This design was run with modified .lib files in place of the original ASAP7 PDK's. Gate delays, capacitances and power were changed (see the excerpt below), so these are not the results of the original ASAP7. The PDK's .lef, .gds and wire RC files are unchanged.

<file path="src/rtl/phy_pkg.sv">
// Shared PHY definitions used by the phy_tx serializer and the phy_rx aligner.
// Latency: n/a (constants, state encoding and one combinational helper).
// Backpressure: n/a.
package phy_pkg;

  // Line symbols
  localparam logic [7:0] PHY_COM_SYM = 8'hBC;  // comma / alignment symbol
  localparam logic [7:0] PHY_IDL_SYM = 8'h7C;  // idle filler symbol

  // Receive alignment FSM encoding
  localparam logic [1:0] ST_UNLOCKED = 2'd0;
  localparam logic [1:0] ST_LOCKING  = 2'd1;
  localparam logic [1:0] ST_ACTIVE   = 2'd2;

  // A symbol carries payload unless it is one of the two link-control symbols.
  function automatic logic phy_is_payload(input logic [7:0] sym,
                                          input logic [7:0] com,
                                          input logic [7:0] idl);
    return (sym != com) && (sym != idl);
  endfunction

endpackage

</file>
<file path="src/rtl/phy_rx_deser8.sv">
// 8-bit serial deparallelizer: shift register, symbol bit counter and byte strobe.
// Latency: nxt is combinational on data_in; byte_stb is registered one edge after the 8th bit.
// Backpressure: none; the serial line cannot be stalled, a bit is consumed every clock.
//
// Ports:
//   clk_32f        bit clock
//   default_values synchronous active-high reset
//   data_in        serial bit, MSB first
//   cnt_run        1 = advance the symbol bit counter, 0 = hold it at zero
//   stb_en         1 = emit byte_stb on the last bit of each symbol
//   nxt            shift register contents including the bit being sampled now
//   last_bit       the bit being sampled now completes a symbol
//   byte_stb       one-cycle symbol strobe
module phy_rx_deser8 (
  input  logic       clk_32f,
  input  logic       default_values,
  input  logic       data_in,
  input  logic       cnt_run,
  input  logic       stb_en,
  output logic [7:0] nxt,
  output logic       last_bit,
  output logic       byte_stb
);

  logic [7:0] sr_q, sr_d;
  logic [2:0] bit_cnt_q, bit_cnt_d;
  logic       byte_stb_q, byte_stb_d;

  assign nxt      = {sr_q[6:0], data_in};
  assign last_bit = (bit_cnt_q == 3'd7);
  assign byte_stb = byte_stb_q;

  // The alignment edge happens while hunting, where the counter is held at
  // zero, so symbol phase starts at 0 without a separate clear input.
  always_comb begin
    sr_d       = nxt;
    bit_cnt_d  = cnt_run ? (bit_cnt_q + 3'd1) : 3'd0;
    byte_stb_d = stb_en && last_bit;
  end

  always_ff @(posedge clk_32f) begin
    if (default_values) begin
      sr_q       <= 8'd0;
      bit_cnt_q  <= 3'd0;
      byte_stb_q <= 1'b0;
    end else begin
      sr_q       <= sr_d;
      bit_cnt_q  <= bit_cnt_d;
      byte_stb_q <= byte_stb_d;
    end
  end

endmodule

</file>
<file path="src/rtl/phy_rx_serial_align.sv">
// Serial receive aligner: hunts for comma byte alignment, locks after COM_TARGET commas, emits symbols.
// Latency: symbol outputs update one posedge after the edge sampling the symbol's last bit.
// Backpressure: none; output is a strobe every 8 clocks, downstream must accept every byte_stb.
//
// Optional build macro: PHY_RX_ERR_CNT_EN adds err_cnt, a saturating count of
// lock attempts aborted by a non-comma symbol.
//
// Ports:
//   clk_32f        bit clock, all logic on posedge
//   default_values synchronous active-high reset, priority over everything
//   data_in        serial bit, MSB first
//   data_out[7:0]  last completed symbol
//   valid_out      data_out is a payload symbol (not comma/idle)
//   byte_stb       one-cycle pulse when data_out/valid_out update
//   active         link aligned and active (sticky until reset)
//   err_cnt[7:0]   (PHY_RX_ERR_CNT_EN only) aborted lock attempts, saturating
module phy_rx_serial_align
  import phy_pkg::*;
#(
  parameter logic [7:0] COM_SYM    = PHY_COM_SYM,
  parameter logic [7:0] IDL_SYM    = PHY_IDL_SYM,
  parameter int         COM_TARGET = 4
) (
  input  logic       clk_32f,
  input  logic       default_values,
  input  logic       data_in,
  output logic [7:0] data_out,
  output logic       valid_out,
  output logic       byte_stb,
`ifdef PHY_RX_ERR_CNT_EN
  output logic [7:0] err_cnt,
`endif
  output logic       active
);

  localparam logic [3:0] COM_TGT = 4'(COM_TARGET);

  logic [1:0] state_q, state_d;
  logic [3:0] com_cnt_q, com_cnt_d;
  logic [7:0] data_out_q, data_out_d;
  logic       valid_out_q, valid_out_d;
`ifdef PHY_RX_ERR_CNT_EN
  logic [7:0] err_cnt_q, err_cnt_d;
`endif

  logic [7:0] nxt;
  logic       last_bit;
  logic       is_com;

  phy_rx_deser8 u_deser (
    .clk_32f        (clk_32f),
    .default_values (default_values),
    .data_in        (data_in),
    .cnt_run        (state_q != ST_UNLOCKED),
    .stb_en         (state_q == ST_ACTIVE),
    .nxt            (nxt),
    .last_bit       (last_bit),
    .byte_stb       (byte_stb)
  );

  assign is_com = (nxt == COM_SYM);

  always_comb begin
    state_d     = state_q;
    com_cnt_d   = com_cnt_q;
    data_out_d  = data_out_q;
    valid_out_d = valid_out_q;
`ifdef PHY_RX_ERR_CNT_EN
    err_cnt_d   = err_cnt_q;
`endif
    case (state_q)
      ST_UNLOCKED: begin
        // Bit-by-bit hunt: any position where a comma appears becomes the
        // candidate symbol boundary.
        if (is_com) begin
          com_cnt_d = 4'd1;
          state_d   = (COM_TGT == 4'd1) ? ST_ACTIVE : ST_LOCKING;
        end
      end
      ST_LOCKING: begin
        if (last_bit) begin
          if (is_com) begin
            com_cnt_d = com_cnt_q + 4'd1;
            if (com_cnt_d == COM_TGT) begin
              state_d = ST_ACTIVE;
            end
          end else begin
            // Wrong boundary guess; the hunt restarts on the following bit.
            state_d   = ST_UNLOCKED;
            com_cnt_d = 4'd0;
`ifdef PHY_RX_ERR_CNT_EN
            if (err_cnt_q != 8'hFF) begin
              err_cnt_d = err_cnt_q + 8'd1;
            end
`endif
          end
        end
      end
      ST_ACTIVE: begin
        if (last_bit) begin
          data_out_d  = nxt;
          valid_out_d = phy_is_payload(nxt, COM_SYM, IDL_SYM);
        end
      end
      default: begin
        state_d   = ST_UNLOCKED;
        com_cnt_d = 4'd0;
      end
    endcase
  end

  always_ff @(posedge clk_32f) begin
    if (default_values) begin
      state_q     <= ST_UNLOCKED;
      com_cnt_q   <= 4'd0;
      data_out_q  <= 8'd0;
      valid_out_q <= 1'b0;
`ifdef PHY_RX_ERR_CNT_EN
      err_cnt_q   <= 8'd0;
`endif
    end else begin
      state_q     <= state_d;
      com_cnt_q   <= com_cnt_d;
      data_out_q  <= data_out_d;
      valid_out_q <= valid_out_d;
`ifdef PHY_RX_ERR_CNT_EN
      err_cnt_q   <= err_cnt_d;
`endif
    end
  end

  assign data_out  = data_out_q;
  assign valid_out = valid_out_q;
  assign active    = (state_q == ST_ACTIVE);
`ifdef PHY_RX_ERR_CNT_EN
  assign err_cnt   = err_cnt_q;
`endif

endmodule

</file>
<file path="config.mk">
export PLATFORM = asap7
export DESIGN_NAME = phy_rx_serial_align
export DESIGN_NICKNAME = d
export VERILOG_FILES = /design/src/rtl/phy_pkg.sv /design/src/rtl/phy_rx_deser8.sv /design/src/rtl/phy_rx_serial_align.sv
export SDC_FILE = /design/constraint.sdc
export NUM_CORES = 1
export LEC_CHECK = 0
export BUFFER_PORTS_ARGS = -buffer_cell BUFx2_ASAP7_75t_R
export CAP_MARGIN = 20
export CORE_MARGIN = 1.2
export CORE_UTILIZATION = 50
export CORNER = WC
export CTS_CLUSTER_DIAMETER = 30
export CTS_CLUSTER_SIZE = 10
export DETAILED_ROUTE_END_ITERATION = 7
export PLACE_DENSITY = 0.71
export SLEW_MARGIN = 20
export SYNTH_ARGS = -nofsm -noshare
export SYNTH_HDL_FRONTEND = slang
export SYNTH_SLANG_ARGS = --single-unit
export TNS_END_PERCENT = 1
export WC_NLDM_LIB_FILES = /design/modified/asap7sc7p5t_AO_RVT_SS_nldm_211120.lib /design/modified/asap7sc7p5t_INVBUF_RVT_SS_nldm_220122.lib /design/modified/asap7sc7p5t_OA_RVT_SS_nldm_211120.lib /design/modified/asap7sc7p5t_SIMPLE_RVT_SS_nldm_211120.lib /design/modified/asap7sc7p5t_SEQ_RVT_SS_nldm_220123.lib
</file>
<file path="constraint.sdc">
# times in ps, capacitances in fF
create_clock -name clk_32f -period 605 [get_ports clk_32f]
set_input_delay 0 -clock clk_32f [delete_from_list [all_inputs] [get_ports clk_32f]]
set_output_delay 0 -clock clk_32f [all_outputs]
set_load 2 [all_outputs]
</file>
<file path="asap7_excerpts/config.mk">
# From asap7/config.mk (excerpt)
# The design's config.mk overrides what is set with ?=.
export DONT_USE_CELLS          = *x1p*_ASAP7* *xp*_ASAP7*
export DONT_USE_CELLS          += SDF* ICG*
export IO_PLACER_H             ?= M4
export IO_PLACER_V             ?= M5
export PLACE_DENSITY ?= 0.60
export MIN_ROUTING_LAYER       ?= M2
export MIN_CLK_ROUTING_LAYER   ?= M4
export MAX_ROUTING_LAYER       ?= M7
</file>
<file path="asap7_excerpts/tech.lef">
# From asap7/lef/asap7_tech_1x_201209.lef (excerpt)
LAYER M2
  TYPE ROUTING ;
  DIRECTION HORIZONTAL ;
  WIDTH 0.018 ;
  PITCH 0.045 0.036 ;
END M2
LAYER M3
  TYPE ROUTING ;
  DIRECTION VERTICAL ;
  PITCH 0.036 ;
  WIDTH 0.018 ;
END M3
LAYER M4
  TYPE ROUTING ;
  DIRECTION HORIZONTAL ;
  PITCH 0.048 ;
  WIDTH 0.024 ;
END M4
LAYER M5
  TYPE ROUTING ;
  DIRECTION VERTICAL ;
  PITCH 0.048 ;
  WIDTH 0.024 ;
END M5
LAYER M6
  TYPE ROUTING ;
  DIRECTION HORIZONTAL ;
  PITCH 0.064 ;
  WIDTH 0.032 ;
END M6
LAYER M7
  TYPE ROUTING ;
  DIRECTION VERTICAL ;
  PITCH 0.064 ;
  WIDTH 0.032 ;
  TYPE ROUTING ;
  DIRECTION VERTICAL ;
END M7
# From asap7/lef/asap7sc7p5t_28_R_1x_220121a.lef (excerpt)
SITE asap7sc7p5t
  CLASS CORE ;
  SIZE 0.054 BY 0.270 ;
END asap7sc7p5t
</file>
<file path="asap7_excerpts/setRC.tcl">
# From asap7/setRC.tcl (excerpt)
# kohm/um and fF/um, for estimates until the routed wires are extracted.
set_layer_rc -layer M2 -resistance 4.62311E-02 -capacitance 1.84542E-01
set_layer_rc -layer M3 -resistance 3.63251E-02 -capacitance 1.53955E-01
set_layer_rc -layer M4 -resistance 2.03083E-02 -capacitance 1.89434E-01
set_layer_rc -layer M5 -resistance 1.93005E-02 -capacitance 1.71593E-01
set_layer_rc -layer M6 -resistance 1.18619E-02 -capacitance 1.76146E-01
set_layer_rc -layer M7 -resistance 1.25311E-02 -capacitance 1.47030E-01
set_wire_rc -signal -resistance 3.23151E-02 -capacitance 1.73323E-01
set_wire_rc -clock -resistance 5.13971E-02 -capacitance 1.44549E-01
</file>
<file path="asap7_excerpts/modified/cells.lib">
/* modified .lib (not the original values) */
/* Excerpt of the modified library that the flow read. It holds, for a selection of cell families,
   the type with the most instances after synthesis of run 1. Some cells of the worst setup path
   after synthesis of run 1 are included. Delay tables are given for some arcs of that path, cut to
   the rows and columns near its slews and loads. Of an arc's conditions, only those that set its
   delay on the path are kept. Further tables are examples, with their first few index points only.
   All files have the units and conditions of the first. Other cells, attributes and tables are
   omitted. */
/* /design/modified/asap7sc7p5t_AO_RVT_SS_nldm_211120.lib (modified) */
library (asap7sc7p5t_AO_RVT_SS_nldm_211120) {
  delay_model : table_lookup;
  capacitive_load_unit (1,ff);
  leakage_power_unit : "1pW";
  time_unit : "1ps";
  voltage_unit : "1V";
  nom_voltage : 0.63;
  lu_table_template (delay_template_7x7_x1) {
    variable_1 : input_net_transition;
    variable_2 : total_output_net_capacitance;
  }
  cell (AO221x1_ASAP7_75t_R) {
    area : 0.1458;
    leakage_power () {
      value : 3571.09;
    }
    pin (Y) {
      direction : output;
      function : "(A1 * A2) + (B1 * B2) + (C)";
      timing () {
        related_pin : "A1";
        timing_sense : positive_unate;
        timing_type : combinational;
        cell_rise (delay_template_7x7_x1) {
          index_1 ("5, 10");
          index_2 ("0.72, 1.44, 2.88");
          values ( \
            "28.1411, 32.5547, 40.2421", \
            "29.2416, 33.665, 41.3589" \
          );
        }
      }
    }
    pin (A1) {
      direction : input;
      capacitance : 0.419669;
    }
    pin (A2) {
      direction : input;
      capacitance : 0.388481;
    }
    pin (B1) {
      direction : input;
      capacitance : 0.46431;
    }
    pin (B2) {
      direction : input;
      capacitance : 0.433019;
    }
    pin (C) {
      direction : input;
      capacitance : 0.429979;
    }
  }
}
/* /design/modified/asap7sc7p5t_INVBUF_RVT_SS_nldm_220122.lib (modified) */
library (asap7sc7p5t_INVBUF_RVT_SS_nldm_211120) {
  lu_table_template (delay_template_7x7_x1) {
    variable_1 : input_net_transition;
    variable_2 : total_output_net_capacitance;
  }
  cell (BUFx2_ASAP7_75t_R) {
    area : 0.0729;
    leakage_power () {
      value : 3526.63;
    }
    pin (Y) {
      direction : output;
      function : "A";
      timing () {
        related_pin : "A";
        timing_sense : positive_unate;
        timing_type : combinational;
        cell_rise (delay_template_7x7_x1) {
          index_1 ("5, 10, 20");
          index_2 ("1.44, 2.88, 5.76");
          values ( \
            "25.8715, 31.4871, 41.7273", \
            "27.8825, 33.5231, 43.658", \
            "31.6908, 37.2806, 47.5303" \
          );
        }
      }
    }
    pin (A) {
      direction : input;
      capacitance : 0.59767;
    }
  }
  cell (INVx1_ASAP7_75t_R) {
    area : 0.04374;
    leakage_power () {
      value : 1782.04;
    }
    pin (Y) {
      direction : output;
      function : "!A";
      timing () {
        related_pin : "A";
        timing_sense : negative_unate;
        timing_type : combinational;
        cell_rise (delay_template_7x7_x1) {
          index_1 ("5, 10, 20");
          index_2 ("0.72, 1.44, 2.88");
          values ( \
            "10.2341, 15.062, 24.5951", \
            "12.0567, 16.9179, 26.4618", \
            "15.6663, 20.6297, 30.1951" \
          );
        }
      }
    }
    pin (A) {
      direction : input;
      capacitance : 0.584554;
    }
  }
}
/* /design/modified/asap7sc7p5t_OA_RVT_SS_nldm_211120.lib (modified) */
library (asap7sc7p5t_OA_RVT_SS_nldm_211120) {
  lu_table_template (delay_template_7x7_x1) {
    variable_1 : input_net_transition;
    variable_2 : total_output_net_capacitance;
  }
  power_lut_template (power_template_7x7_x1) {
    variable_1 : input_transition_time;
    variable_2 : total_output_net_capacitance;
  }
  cell (OA211x2_ASAP7_75t_R) {
    area : 0.11664;
    leakage_power () {
      value : 5297.54;
    }
    pin (Y) {
      direction : output;
      function : "(A1 * B * C) + (A2 * B * C)";
      timing () {
        related_pin : "B";
        timing_sense : positive_unate;
        timing_type : combinational;
        when : "(A1 * A2 * C)";
        cell_fall (delay_template_7x7_x1) {
          index_1 ("20, 40");
          index_2 ("1.44, 2.88");
          values ( \
            "39.1486, 43.3801", \
            "43.9252, 48.1538" \
          );
        }
      }
      internal_power () {
        related_pin : "C";
        when : "(!A1 * A2 * B)";
        rise_power (power_template_7x7_x1) {
          index_1 ("5, 10");
          index_2 ("1.44, 2.88, 5.76");
          values ( \
            "0.220632, 0.226414, 0.234635", \
            "0.219595, 0.225393, 0.233691" \
          );
        }
      }
    }
    pin (A1) {
      direction : input;
      capacitance : 0.475144;
    }
    pin (A2) {
      direction : input;
      capacitance : 0.505473;
    }
    pin (B) {
      direction : input;
      capacitance : 0.383189;
    }
    pin (C) {
      direction : input;
      capacitance : 0.393914;
    }
  }
}
/* /design/modified/asap7sc7p5t_SIMPLE_RVT_SS_nldm_211120.lib (modified) */
library (asap7sc7p5t_SIMPLE_RVT_SS_nldm_211120) {
  lu_table_template (delay_template_7x7_x1) {
    variable_1 : input_net_transition;
    variable_2 : total_output_net_capacitance;
  }
  power_lut_template (power_template_7x7_x1) {
    variable_1 : input_transition_time;
    variable_2 : total_output_net_capacitance;
  }
  cell (AND3x1_ASAP7_75t_R) {
    area : 0.08748;
    leakage_power () {
      value : 2412.48;
    }
    pin (Y) {
      direction : output;
      function : "(A * B * C)";
      timing () {
        related_pin : "A";
        timing_sense : positive_unate;
        timing_type : combinational;
        cell_rise (delay_template_7x7_x1) {
          index_1 ("5, 10, 20");
          index_2 ("0.72, 1.44, 2.88");
          values ( \
            "25.8904, 30.6002, 38.7711", \
            "26.8677, 31.5498, 39.744", \
            "29.1078, 33.8037, 41.9922" \
          );
        }
      }
    }
    pin (A) {
      direction : input;
      capacitance : 0.636455;
    }
    pin (B) {
      direction : input;
      capacitance : 0.592914;
    }
    pin (C) {
      direction : input;
      capacitance : 0.591998;
    }
  }
  cell (NAND2x1_ASAP7_75t_R) {
    area : 0.08748;
    leakage_power () {
      value : 1815.42;
    }
    pin (Y) {
      direction : output;
      function : "(!A) + (!B)";
      timing () {
        related_pin : "A";
        timing_sense : negative_unate;
        timing_type : combinational;
        cell_rise (delay_template_7x7_x1) {
          index_1 ("5, 10, 20");
          index_2 ("0.72, 1.44, 2.88");
          values ( \
            "12.2279, 16.1052, 23.6965", \
            "13.5711, 17.4817, 25.1044", \
            "16.461, 20.3478, 27.9708" \
          );
        }
      }
      internal_power () {
        related_pin : "B";
        rise_power (power_template_7x7_x1) {
          index_1 ("5, 10, 20");
          index_2 ("0.72, 1.44");
          values ( \
            "0.187349, 0.193209", \
            "0.179655, 0.186992", \
            "0.17368, 0.177638" \
          );
        }
      }
    }
    pin (A) {
      direction : input;
      capacitance : 0.869405;
    }
    pin (B) {
      direction : input;
      capacitance : 0.868977;
    }
  }
  cell (NOR2x1_ASAP7_75t_R) {
    area : 0.08748;
    leakage_power () {
      value : 2542.76;
    }
    pin (Y) {
      direction : output;
      function : "(!A * !B)";
      timing () {
        related_pin : "A";
        timing_sense : negative_unate;
        timing_type : combinational;
        cell_rise (delay_template_7x7_x1) {
          index_1 ("5, 10");
          index_2 ("0.72, 1.44, 2.88");
          values ( \
            "10.0402, 13.3883, 20.0113", \
            "11.2153, 14.5882, 21.2385" \
          );
        }
      }
    }
    pin (A) {
      direction : input;
      capacitance : 0.82738;
    }
    pin (B) {
      direction : input;
      capacitance : 0.840976;
    }
  }
  cell (OR3x1_ASAP7_75t_R) {
    area : 0.08748;
    leakage_power () {
      value : 2619.79;
    }
    pin (Y) {
      direction : output;
      function : "(A) + (B) + (C)";
    }
    pin (A) {
      direction : input;
      capacitance : 0.571146;
    }
    pin (B) {
      direction : input;
      capacitance : 0.531339;
    }
    pin (C) {
      direction : input;
      capacitance : 0.531881;
    }
  }
  cell (OR3x2_ASAP7_75t_R) {
    area : 0.10206;
    pin (Y) {
      direction : output;
      function : "(A) + (B) + (C)";
      timing () {
        related_pin : "C";
        timing_sense : positive_unate;
        timing_type : combinational;
        cell_fall (delay_template_7x7_x1) {
          index_1 ("10, 20, 40, 80");
          index_2 ("1.44, 2.88, 5.76");
          values ( \
            "52.1082, 58.1609, 67.6713", \
            "53.9635, 59.9816, 69.5468", \
            "57.3797, 63.4149, 72.9557", \
            "63.6214, 69.7309, 79.3225" \
          );
        }
      }
    }
    pin (A) {
      direction : input;
      capacitance : 0.57173;
    }
    pin (B) {
      direction : input;
      capacitance : 0.52911;
    }
    pin (C) {
      direction : input;
      capacitance : 0.559828;
    }
  }
  cell (OR5x1_ASAP7_75t_R) {
    area : 0.11664;
    pin (Y) {
      direction : output;
      function : "(A) + (B) + (C) + (D) + (E)";
      timing () {
        related_pin : "C";
        timing_sense : positive_unate;
        timing_type : combinational;
        cell_fall (delay_template_7x7_x1) {
          index_1 ("20, 40");
          index_2 ("0.72, 1.44, 2.88");
          values ( \
            "65.9214, 72.5628, 83.0639", \
            "69.1025, 75.7639, 86.2727" \
          );
        }
      }
    }
    pin (A) {
      direction : input;
      capacitance : 0.50238;
    }
    pin (B) {
      direction : input;
      capacitance : 0.452129;
    }
    pin (C) {
      direction : input;
      capacitance : 0.450522;
    }
    pin (D) {
      direction : input;
      capacitance : 0.451853;
    }
    pin (E) {
      direction : input;
      capacitance : 0.490537;
    }
  }
  cell (XNOR2x2_ASAP7_75t_R) {
    area : 0.16038;
    leakage_power () {
      value : 5969.53;
    }
    pin (Y) {
      direction : output;
      function : "(A * B) + (!A * !B)";
      timing () {
        related_pin : "A";
        timing_sense : positive_unate;
        timing_type : combinational;
        when : "B";
        cell_rise (delay_template_7x7_x1) {
          index_1 ("5, 10, 20");
          index_2 ("1.44, 2.88");
          values ( \
            "22.2359, 26.3395", \
            "23.1587, 27.2638", \
            "24.9774, 29.075" \
          );
        }
      }
    }
    pin (A) {
      direction : input;
      capacitance : 0.830016;
    }
    pin (B) {
      direction : input;
      capacitance : 0.790088;
    }
  }
}
/* /design/modified/asap7sc7p5t_SEQ_RVT_SS_nldm_220123.lib (modified) */
library (asap7sc7p5t_SEQ_RVT_SS_nldm_220123) {
  lu_table_template (delay_template_7x7) {
    variable_1 : input_net_transition;
    variable_2 : total_output_net_capacitance;
  }
  power_lut_template (passive_power_template_7x1) {
    variable_1 : input_transition_time;
  }
  cell (DFFHQNx1_ASAP7_75t_R) {
    area : 0.2916;
    leakage_power () {
      value : 7776.15;
    }
    pin (QN) {
      direction : output;
      function : "IQN";
      timing () {
        related_pin : "CLK";
        timing_sense : non_unate;
        timing_type : rising_edge;
        cell_fall (delay_template_7x7) {
          index_1 ("5, 10");
          index_2 ("2.88, 5.76, 11.52");
          values ( \
            "101.169, 122.493, 157.436", \
            "103.209, 124.54, 159.477" \
          );
        }
      }
    }
    pin (CLK) {
      direction : input;
      capacitance : 0.379642;
      internal_power () {
        when : "(!D * !QN)";
        fall_power (passive_power_template_7x1) {
          index_1 ("5, 10");
          values ( \
            "0.509971, 0.507595" \
          );
        }
      }
    }
    pin (D) {
      direction : input;
      capacitance : 0.446017;
    }
    ff (IQN,IQNN) {
      clocked_on : "CLK";
      next_state : "!D";
    }
  }
}
</file>
Results with the modified .lib:
Cells and area after synthesis of run 1, for the excerpt's cell types
{ "synth_cell_usage": {"columns": ["lib_cell", "count", "total_area_um2"], "rows": [
  ["DFFHQNx1", 26, 7.582],
  ["INVx1", 23, 1.006],
  ["NAND2x1", 12, 1.050],
  ["OA211x2", 11, 1.283],
  ["AND3x1", 7, 0.612],
  ["NOR2x1", 6, 0.525],
  ["OR3x1", 5, 0.437],
  ["BUFx2", 5, 0.364],
  ["AO221x1", 2, 0.292],
  ["OR5x1", 2, 0.233],
  ["XNOR2x2", 1, 0.160],
  ["OR3x2", 1, 0.102],
  ["types not in the excerpt (14)", 20, 2.420],
  ["total", 121, 16.067]
]} }

Cell delays on the worst setup path before layout of run 1
OpenSTA, ideal clock, no wires.
{ "synth_launch": {"path_kind": "flip-flop to flip-flop", "launch_clk_at_ps": 0.0} }
{ "synth_path_arcs": {"columns": ["lib_cell", "pins", "edges", "in_slew_ps", "fanout", "load_fF", "arc_delay_ps"], "rows": [
  ["DFFHQNx1", "CLK -> QN", "rise -> fall", 0.0, 5, 4.14, 108.5],
  ["OR3x1", "A -> Y", "fall -> fall", 74.6, 4, 2.22, 63.7],
  ["OR3x2", "C -> Y", "fall -> fall", 32.8, 7, 4.57, 67.8],
  ["OR5x1", "C -> Y", "fall -> fall", 37.5, 1, 0.38, 65.5],
  ["OA211x2", "B -> Y", "fall -> fall", 21.3, 1, 0.44, 36.5]
]} }
{ "synth_capture": {"arrival_time_ps": 342.0, "required_time_ps": 594.8, "path_slack_ps": 252.7} }

Results with the modified .lib:
==> impl_metrics.py, run 1 <==
metrics = {
    "cts": {
        "post-cts-setup-buffers": 0,
        "clk_latency_ps": 81,
        "cts-root-buf": "BUFx2",
        "cts_made_buffers": 3,
        "clk_pin_slew_worst_paths_ps": 69,
        "cts_buffer_depth": 2,
        "htree_levels": 1,
        "cts.sinks": 26,
        "cts_tree": "done",
    },
    "finish": {
        "diodes": 0,
        "layout_common_cells": "DFFHQNx1 (26), BUFx2 (25), INVx1 (23)",
        "syn2layout_area_growth_pct": 16.79,
        "finalNonFillerCells": 182,
        "fin_area_um2": 18.76,
        "final_common_cell": "DFFHQNx1",
        "drive_above_1_share": 0.3380,
        "final_nets": 146,
    },
    "drt": {
        "drt-vias-per-instance": 5.951,
        "drtAntennaViolNets": 0,
        "wl_m2_um": 107,
        "routedWlPerCell_um": 1.418,
        "dr_wl_m3_um": 122,
        "drc": 0,
        "dr.pass1.iters": 3,
        "drt_iter0_drc": 16,
        "drt_wl_total_um": 258,
        "route.m4.wl_um": 14,
        "vias": 1083,
    },
    "sta": {
        "setup_viol": 0,
        "slew_headroom": 0.4861,
        "post-route-min-period_ps": 384.4,
        "setup_tns_ps": 0,
        "rsz0062_at_grt": "no",
        "worst_pin_slew_ps": 164.4,
        "drv_slew": 0,
        "fmax_ghz": 2.601,
        "hold_viol": 0,
        "fin_crit_sh": 0.6354,
        "skew_ps": 7.554,
    },
    "placed_design": {
        "dp.cells": 169,
        "detailed_place_hpwl_um": 172.8,
        "dpl_cell_area_um2": 17.82,
        "io_buffers": 13,
        "gp_congestion": 0.4708,
    },
    "die": {
        "row_count": 20,
        "dieHeight_um": 8.068,
        "dieArea_um2": 65.09,
        "initial_core_util": 0.5298,
        "boundaryPins": 14,
        "die_width_um": 8.068,
        "core_um2": 30.33,
    },
    "hold_path": {
        "min_from": "default_values",
        "hold_path.class": "input port to flop",
    },
    "outcome": {
        "status": "complete, no violations",
    },
    "setup_path": {
        "worst_setup_path_end_kind": "flop",
        "critPathRequiredTime_ps": 667,
        "crit_fanout": 5,
        "crit_arrival_ps": 446,
        "reg2reg_from": "u_deser.sr_q[5]",
        "critPathLaunch": "u_deser.sr_q[5]",
        "startpoint_type": "flop",
        "worstSetupPathType": "flop to flop",
    },
    "synth": {
        "yosysWarningCount": 1,
        "synthCells": 121,
        "seq_area_frac_synth": 0.4719,
        "synth_top_cell_by_area": "DFFHQNx1",
        "netlist_area_um2": 16.07,
        "yosys_register_bits": 26,
        "yosys-top-cells-area": "DFFHQNx1 (47%), OA211x2 (8.0%), NAND2x1 (6.5%), INVx1 (6.3%), AND3x1 (3.8%)",
        "ys_types": 26,
        "avgSynthCellArea_um2": 0.1328,
        "synth_nets": 124,
        "netlist.area_leader.share": 0.4719,
    },
    "grt": {
        "grt-ovfl-total": 0,
        "grtUsageTotal": 0.05057,
        "grt_pass1_wl_um": 436,
        "grt_max_degree": 17,
        "grt_pass1_vias": 1066,
    },
    "power_and_ir_drop": {
        "p_per_area_mw_per_mm2": 3399,
        "total_power_mw": 0.06379,
        "p_leak_nw": 503.9,
        "irDropWorstVdd_mv": 1.974,
    },
    "flow_run": {
        "maxCapViolCount": 0,
    },
}
## cell families after synthesis
family	Yosys count	share of synthesized area
buffers and inverters	28	0.08530
and+or+nand+nor	47	0.2813
xor gates and xnor gates	2	0.01996
DFF	26	0.4719
AOI/OAI and AO/OA	18	0.1416
## worst paths after layout
path / to / slack, ps / cells past startpoint
max reg2reg: state_q[1] / 221 / 6
max: state_q[1] / 221 / 6
min: com_cnt_q[0] / 26 / 6
min reg2reg: u_deser.sr_q[1] / 83 / 1
## critical path, cell delays in order, from the launching register on
cell and delay (ps):
DFFHQNx1 126, INVx1 24, OR4x1 58, OR2x2 47, OR4x2 66, AOI21x1 14
BUFx2 29
## metal layers
layer  GRT usage  part of all wire
M7             0                 0
M6             0                 0
M5       0.02603             0.054
M4       0.01240             0.054
M3       0.09571              0.47
M2        0.1136              0.41
## report_power, final
part | switching, mW | total (mW) | internal [mW]
combinational | 0.00111 | 0.00234 | 0.000897
sequential | 0.000234 | 0.0456 | 0.0452
clock | 0.0116 | 0.0158 | 0.00423
total | 0.0129 | 0.0638 | 0.0503
## cell type report
type / count / area (µm²)
clock buffers: 3 / 0.2187
clock inverters: 1 / 0.07290
fillers: 166 / 11.56
inverters: 23 / 1.006
multi-input cells: 67 / 7.115
flip-flops and latches: 26 / 7.582
well taps: 40 / 1.166
repair buffers: 22 / 1.604
## repair_timing
item | in CTS | in global routing
hold buffers | 8 | 1
endpoints found under the setup margin | 0 | 0
resized for setup | 0 | 0
hold endpoints to repair | 11 | 1
## synth_stat cells
cell      number
BUFx2          5
OR3x2          1
OAI22x1        1
AND4x2         1
NAND3x1        1
OR5x1          2
INVx1         23
XOR2x2         1
AND4x1         2
AO21x1         1
OR3x1          5
NAND2x1       12
OR4x2          1
XNOR2x2        1
AND3x1         7
OA211x2       11
DFFHQNx1      26
AOI21x1        1
OAI21x1        1
AO221x1        2
AO211x2        1
OR4x1          2
AND2x2         4
NOR3x1         2
NOR2x1         6
OR2x2          1
## through the flow
| step | setup WS, ps | util | hold slack, ps |
|---|---|---|---|
| after floorplan | 252.7 | - | 3.621 |
| after global placement | 246.5 | 0.5875 | 36.22 |
| after detailed placement | 240.6 | 0.5875 | 36.01 |
| after CTS | 221.7 | 0.6163 | 1.463 |
| after global routing | 210.7 | 0.6188 | 27.22 |
| final | 220.6 | 0.6188 | 25.72 |
## registers in the layout, summed over array words and instances (netlist names)
name	flops
com_cnt_q	4
data_out	8
state_q	2
u_deser.bit_cnt_q	3
u_deser.byte_stb	1
u_deser.sr_q	7
valid_out	1
No activity file was read; power rests on OpenSTA's default activity.
==> run 2: changes to the inputs <==
--- a/config.mk
+++ b/config.mk
@@ -13,7 +13,7 @@
 export CTS_CLUSTER_DIAMETER = 30
 export CTS_CLUSTER_SIZE = 10
 export DETAILED_ROUTE_END_ITERATION = 7
-export PLACE_DENSITY = 0.71
+export PLACE_DENSITY = 0.74
 export SLEW_MARGIN = 20
 export SYNTH_ARGS = -nofsm -noshare
 export SYNTH_HDL_FRONTEND = slang
==> constraint.sdc (replaced) <==
# times in ps, capacitances in fF
create_clock -name clk_32f -period 350 [get_ports clk_32f]
set_input_delay 0 -clock clk_32f [delete_from_list [all_inputs] [get_ports clk_32f]]
set_output_delay 0 -clock clk_32f [all_outputs]
set_load 2 [all_outputs]
Results with the modified .lib:
==> run 2 against run 1 <==
Against the previous run:
- via count rose by 4.2%
- largest power group unchanged
- clock power rose by 68%
- cell area rose by 5.4%
- non-clock buffer count rose by 14
- highest routed layer unchanged
- wire length fell by 0.39%
- hold slack got worse by 2.5 ps
==> impl_metrics.py, run 2 (synthesized netlist as in run 1, its figures left out) <==
metrics = {
    "drt": {
        "drtAntennaViolNets": 0,
        "dr.pass1.iters": 2,
        "drc": 0,
        "drt-vias-per-instance": 5.755,
        "vias": 1128,
        "routedWlPerCell_um": 1.311,
        "drt_wl_total_um": 257,
        "drt_iter0_drc": 12,
    },
    "sta": {
        "fmax_ghz": 2.935,
        "worst_pin_slew_ps": 160.0,
        "fin_crit_sh": 0.9735,
        "post-route-min-period_ps": 340.7,
        "drv_slew": 0,
        "skew_ps": 7.622,
        "fin_ws_ps": 9.275,
        "slew_headroom": 0.5001,
        "holdWs_ps": 23.20,
        "setup_tns_ps": 0,
        "hold_viol": 0,
        "setup_viol": 0,
    },
    "placed_design": {
        "dp.cells": 183,
        "pre_cts_ws_ps": 17.93,
        "detailed_place_hpwl_um": 184.7,
        "dpl_cell_area_um2": 18.84,
        "gp_congestion": 0.4733,
        "io_buffers": 13,
    },
    "finish": {
        "syn2layout_area_growth_pct": 23.14,
        "final_util": 0.6524,
        "fin_area_um2": 19.79,
        "drive_above_1_share": 0.3974,
        "register_area_um2": 7.582,
        "largest_register_ffs": 8,
        "layout_common_cells": "BUFx2 (39), DFFHQNx1 (26), INVx1 (23)",
        "final_common_cell": "BUFx2",
        "finalNonFillerCells": 196,
        "diodes": 0,
        "fillers": 180,
        "multi_input_area_um2": 7.115,
        "final_nets": 160,
    },
    "cts": {
        "cts_buffer_depth": 2,
        "htree_levels": 1,
        "cts-root-buf": "BUFx2",
        "cts_made_buffers": 3,
        "cts.sinks": 26,
        "clk_latency_ps": 80,
        "clk_pin_slew_worst_paths_ps": 66,
        "cts_tree": "done",
    },
    "setup_path": {
        "startpoint_type": "flop",
        "critPathRequiredTime_ps": 407,
        "path_cells": "INVx1 -> OR4x1 -> OR2x2 -> OR5x1 -> NAND3x1",
        "r2r_end": "com_cnt_q[0]",
        "reg2reg_from": "u_deser.sr_q[5]",
        "cp_slowest_cell": "DFFHQNx1",
        "crit_fanout": 5,
        "worst_setup_path_end_kind": "flop",
        "ff2ff_setup_slack_ps": 9,
        "crit_arrival_ps": 398,
        "worstSetupPathType": "flop to flop",
        "critPathMaxStageDelay_ps": 107,
        "ff2ff_path_depth": 5,
    },
    "die": {
        "core_um2": 30.33,
        "row_count": 20,
        "initial_core_util": 0.5298,
        "boundaryPins": 14,
        "die_width_um": 8.068,
        "dieHeight_um": 8.068,
        "dieArea_um2": 65.09,
    },
    "hold_path": {
        "hold_path.class": "input port to flop",
        "hold_path_end": "state_q[1]",
        "holdPathStages": 5,
        "min_from": "default_values",
    },
    "grt": {
        "grt_util_m4": 0.01116,
        "grt-ovfl-total": 0,
        "grtUsagem2": 0.1085,
        "grt_pass1_wl_um": 440,
        "grtUsageTotal": 0.05175,
        "grt_max_degree": 17,
        "grt_pass1_vias": 1080,
        "grt_busiest_layer": "M2",
        "grt.m3_usage": 0.1014,
    },
    "power_and_ir_drop": {
        "total_power_mw": 0.1094,
        "p_per_area_mw_per_mm2": 5528,
        "irDropWorstVdd_mv": 3.992,
        "p_leak_nw": 541.9,
    },
    "outcome": {
        "status": "complete, no violations",
    },
    "flow_run": {
        "maxCapViolCount": 0,
    },
}
-- run 2: cell types whose count changed in the layout (fill, tap and decap cells not counted), sizes merged --
cell,previous run,this run
BUF,25,39
-- run 2: area by class of cell --
| type | instances | share of cell area |
|---|---|---|
| flip-flops and latches | 26 | 0.3832 |
| inverters | 23 | 0.05085 |
| multi-input cells | 67 | 0.3596 |
| clock buffers | 3 | 0.01105 |
| repair buffers | 36 | 0.1326 |
| well taps | 40 | 0.05895 |
| clock inverters | 1 | 0.003685 |
-- run 2: power by group --
group	switching (mW)	internal (mW)	leakage, nW	total [mW]
sequential	0.000230	0.0781	162	0.0785
combinational	0.00217	0.00176	371	0.00430
clock	0.0192	0.00730	7.96	0.0266
total	0.0216	0.0872	542	0.109
-- run 2: what timing repair did --
action / 4_1_cts / 5_1_grt
endpoints found under the hold margin: 11 / 0
endpoints found under the setup margin: 0 / 1
setup buffers: 0 / 2
resized for setup: 0 / 0
hold buffers: 7 / 0
-- run 2: worst max-delay path, delay by kind of cell (launching register included) --
family	cells	cell delay [ps]
DFF	1	107
and+or+nand+nor	4	192
buffers and inverters	1	19
-- run 2: metal layers --
metal | wire length (µm) | up-vias
M1 | - | 473
M2 | 106 | 592
M3 | 121 | 51
M4 | 16 | 12
M5 | 13 | 0
M6 | 0 | 0
M7 | 0 | -
-- run 2: worst max-delay path by stage --
stage	from	endpoint	slack (ps)
after floorplan	u_deser.bit_cnt_q[0]	valid_out	0.07
after global placement	u_deser.sr_q[0]	com_cnt_q[0]	21
after detailed placement	u_deser.sr_q[0]	com_cnt_q[0]	18
after CTS	u_deser.sr_q[0]	com_cnt_q[0]	12
after global routing	u_deser.sr_q[5]	com_cnt_q[0]	-1
final	u_deser.sr_q[5]	com_cnt_q[0]	9
==> run 3: changes to the inputs <==
--- a/config.mk
+++ b/config.mk
@@ -8,12 +8,12 @@
 export BUFFER_PORTS_ARGS = -buffer_cell BUFx2_ASAP7_75t_R
 export CAP_MARGIN = 20
 export CORE_MARGIN = 1.2
-export CORE_UTILIZATION = 50
+export CORE_UTILIZATION = 51
 export CORNER = WC
 export CTS_CLUSTER_DIAMETER = 30
 export CTS_CLUSTER_SIZE = 10
 export DETAILED_ROUTE_END_ITERATION = 7
-export PLACE_DENSITY = 0.74
+export PLACE_DENSITY = 0.75
 export SLEW_MARGIN = 20
 export SYNTH_ARGS = -nofsm -noshare
 export SYNTH_HDL_FRONTEND = slang
Results with the modified .lib:
==> run 3 against run 2 <==
Against the previous run:
- sequential share of layout area rose by 0.26 points
- global-route usage grew 0.21 points
- combinational power decreased by 3%
- clock power hardly changed
- non-clock buffer count down 2
==> impl_metrics.py, run 3 (synthesized netlist as in run 1, its figures left out) <==
metrics = {
    "outcome": {
        "status": "complete, no violations",
    },
    "grt": {
        "grt_util_m4": 0.01240,
        "grtUsagem2": 0.1146,
        "grt_pass1_vias": 1082,
        "grt_busiest_layer": "M2",
        "grt_pass1_wl_um": 468,
        "grtUsageTotal": 0.05383,
        "grt_max_degree": 17,
        "grt-ovfl-total": 0,
        "grt.m3_usage": 0.1086,
    },
    "setup_path": {
        "worstSetupPathType": "flop to flop",
        "crit_fanout": 5,
        "ff2ff_setup_slack_ps": 12,
        "crit_arrival_ps": 403,
        "cp_num_buf_inv": 1,
        "worst_setup_path_end_kind": "flop",
        "startpoint_type": "flop",
        "critPathMaxStageDelay_ps": 109,
        "reg2reg_from": "u_deser.sr_q[0]",
        "ff2ff_path_depth": 5,
        "path_cells": "INVx1 -> OR4x1 -> OR2x2 -> OR5x1 -> NAND3x1",
        "critPathRequiredTime_ps": 415,
        "r2r_end": "com_cnt_q[0]",
        "cp_slowest_cell": "DFFHQNx1",
        "cpLargestDelayFamily": "simple AND/OR/NAND/NOR gates",
    },
    "drt": {
        "drt_iter0_drc": 15,
        "drc": 0,
        "vias": 1140,
        "drt_wl_total_um": 270,
        "routedWlPerCell_um": 1.392,
        "drtAntennaViolNets": 0,
        "drt-vias-per-instance": 5.876,
        "dr.pass1.iters": 2,
    },
    "sta": {
        "drv_slew": 0,
        "holdWs_ps": 21.77,
        "setup_viol": 0,
        "hold_viol": 0,
        "fmax_ghz": 2.956,
        "post-route-min-period_ps": 338.3,
        "rsz0062_at_grt": "no",
        "slew_headroom": 0.5087,
        "skew_ps": 8.443,
        "worst_pin_slew_ps": 157.2,
        "fin_crit_sh": 0.9666,
        "setup_tns_ps": 0,
    },
    "cts": {
        "cts_tree": "done",
        "clk_pin_slew_worst_paths_ps": 68,
        "cts_made_buffers": 3,
        "htree_levels": 1,
        "cts_buffer_depth": 2,
        "clk_latency_ps": 80,
        "cts-root-buf": "BUFx2",
        "cts.sinks": 26,
    },
    "hold_path": {
        "min_from": "default_values",
        "holdPathStages": 5,
        "hold_path.class": "input port to flop",
        "hold_path_end": "state_q[1]",
    },
    "die": {
        "row_count": 20,
        "initial_core_util": 0.5349,
        "dieArea_um2": 64.19,
        "dieHeight_um": 8.012,
        "boundaryPins": 14,
        "die_width_um": 8.012,
        "core_um2": 30.03,
    },
    "finish": {
        "layout_common_cells": "BUFx2 (37), DFFHQNx1 (26), INVx1 (22)",
        "fillers": 161,
        "finalNonFillerCells": 194,
        "drive_above_1_share": 0.3961,
        "final_nets": 158,
        "diodes": 0,
        "final_util": 0.6544,
        "register_area_um2": 7.582,
        "final_common_cell": "BUFx2",
        "largest_register_ffs": 8,
        "multi_input_area_um2": 7.115,
        "syn2layout_area_growth_pct": 22.32,
    },
    "placed_design": {
        "dp.cells": 182,
        "gp_congestion": 0.4939,
        "io_buffers": 13,
        "detailed_place_hpwl_um": 200,
    },
    "flow_run": {
        "maxCapViolCount": 0,
    },
    "power_and_ir_drop": {
        "p_per_area_mw_per_mm2": 5567,
        "p_leak_nw": 539.6,
        "irDropWorstVdd_mv": 3.659,
    },
}
==> run 3: per-layer routing <==
layer,wire [µm],vias up,part of all wire
M4,16,15,0.059
M1,-,469,-
M2,105,599,0.39
M7,0,-,0
M3,136,57,0.50
M5,12,0,0.044
M6,0,0,0
==> run 3: worst reg2reg max path, stage delays in order, from the launching register on <==
cell and delay, ps:
DFFHQNx1 109, INVx1 24, OR4x1 58, OR2x2 45, OR5x1 71, NAND3x1 17
==> run 3: metrics by stage <==
stage	worst slack (ps)	cell area [µm²]	total power, mW
detailed placement	18.12	18.76	0.08493
CTS	5.725	19.57	0.1105
global route	1.487	19.65	0.1122
global placement	21.03	18.76	0.08490
floorplan	0.06867	16.07	0.08410
finish	11.69	19.65	0.1094
==> run 3: power by group <==
| part | internal (mW) | switching (mW) | total (mW) |
|---|---|---|---|
| clock network | 0.00731 | 0.0194 | 0.0267 |
| registers | 0.0781 | 0.000245 | 0.0785 |
| logic | 0.00165 | 0.00213 | 0.00415 |
| total | 0.0871 | 0.0218 | 0.109 |
==> run 3: how the worst max path moves through the flow <==
stage / slack (ps) / to / cells after the start / start
2_1_floorplan: 0.07 / valid_out / 4 / u_deser.bit_cnt_q[0]
3_3_place_gp: 21 / com_cnt_q[0] / 5 / u_deser.sr_q[0]
3_5_place_dp: 18 / com_cnt_q[3] / 5 / state_q[1]
4_1_cts: 6 / active / 4 / state_q[1]
5_1_grt: 1 / com_cnt_q[0] / 5 / u_deser.sr_q[0]
6_report: 12 / com_cnt_q[0] / 5 / u_deser.sr_q[0]
==> run 3: layout make-up <==
| cell class | instances | area share |
|---|---|---|
| Inverter | 23 | 0.05193 |
| Clock inverter | 1 | 0.003709 |
| Multi-Input combinational cell | 67 | 0.3620 |
| Timing Repair Buffer | 34 | 0.1261 |
| Sequential cell | 26 | 0.3858 |
| Tap cell | 40 | 0.05935 |
| Clock buffer | 3 | 0.01113 |
==> run 3: repair_timing <==
| action | CTS | global route |
|---|---|---|
| setup buffers | 0 | 1 |
| hold endpoints to repair | 11 | 0 |
| hold buffers | 7 | 0 |
| setup endpoints to repair | 0 | 2 |
| gates resized for setup | 0 | 1 |
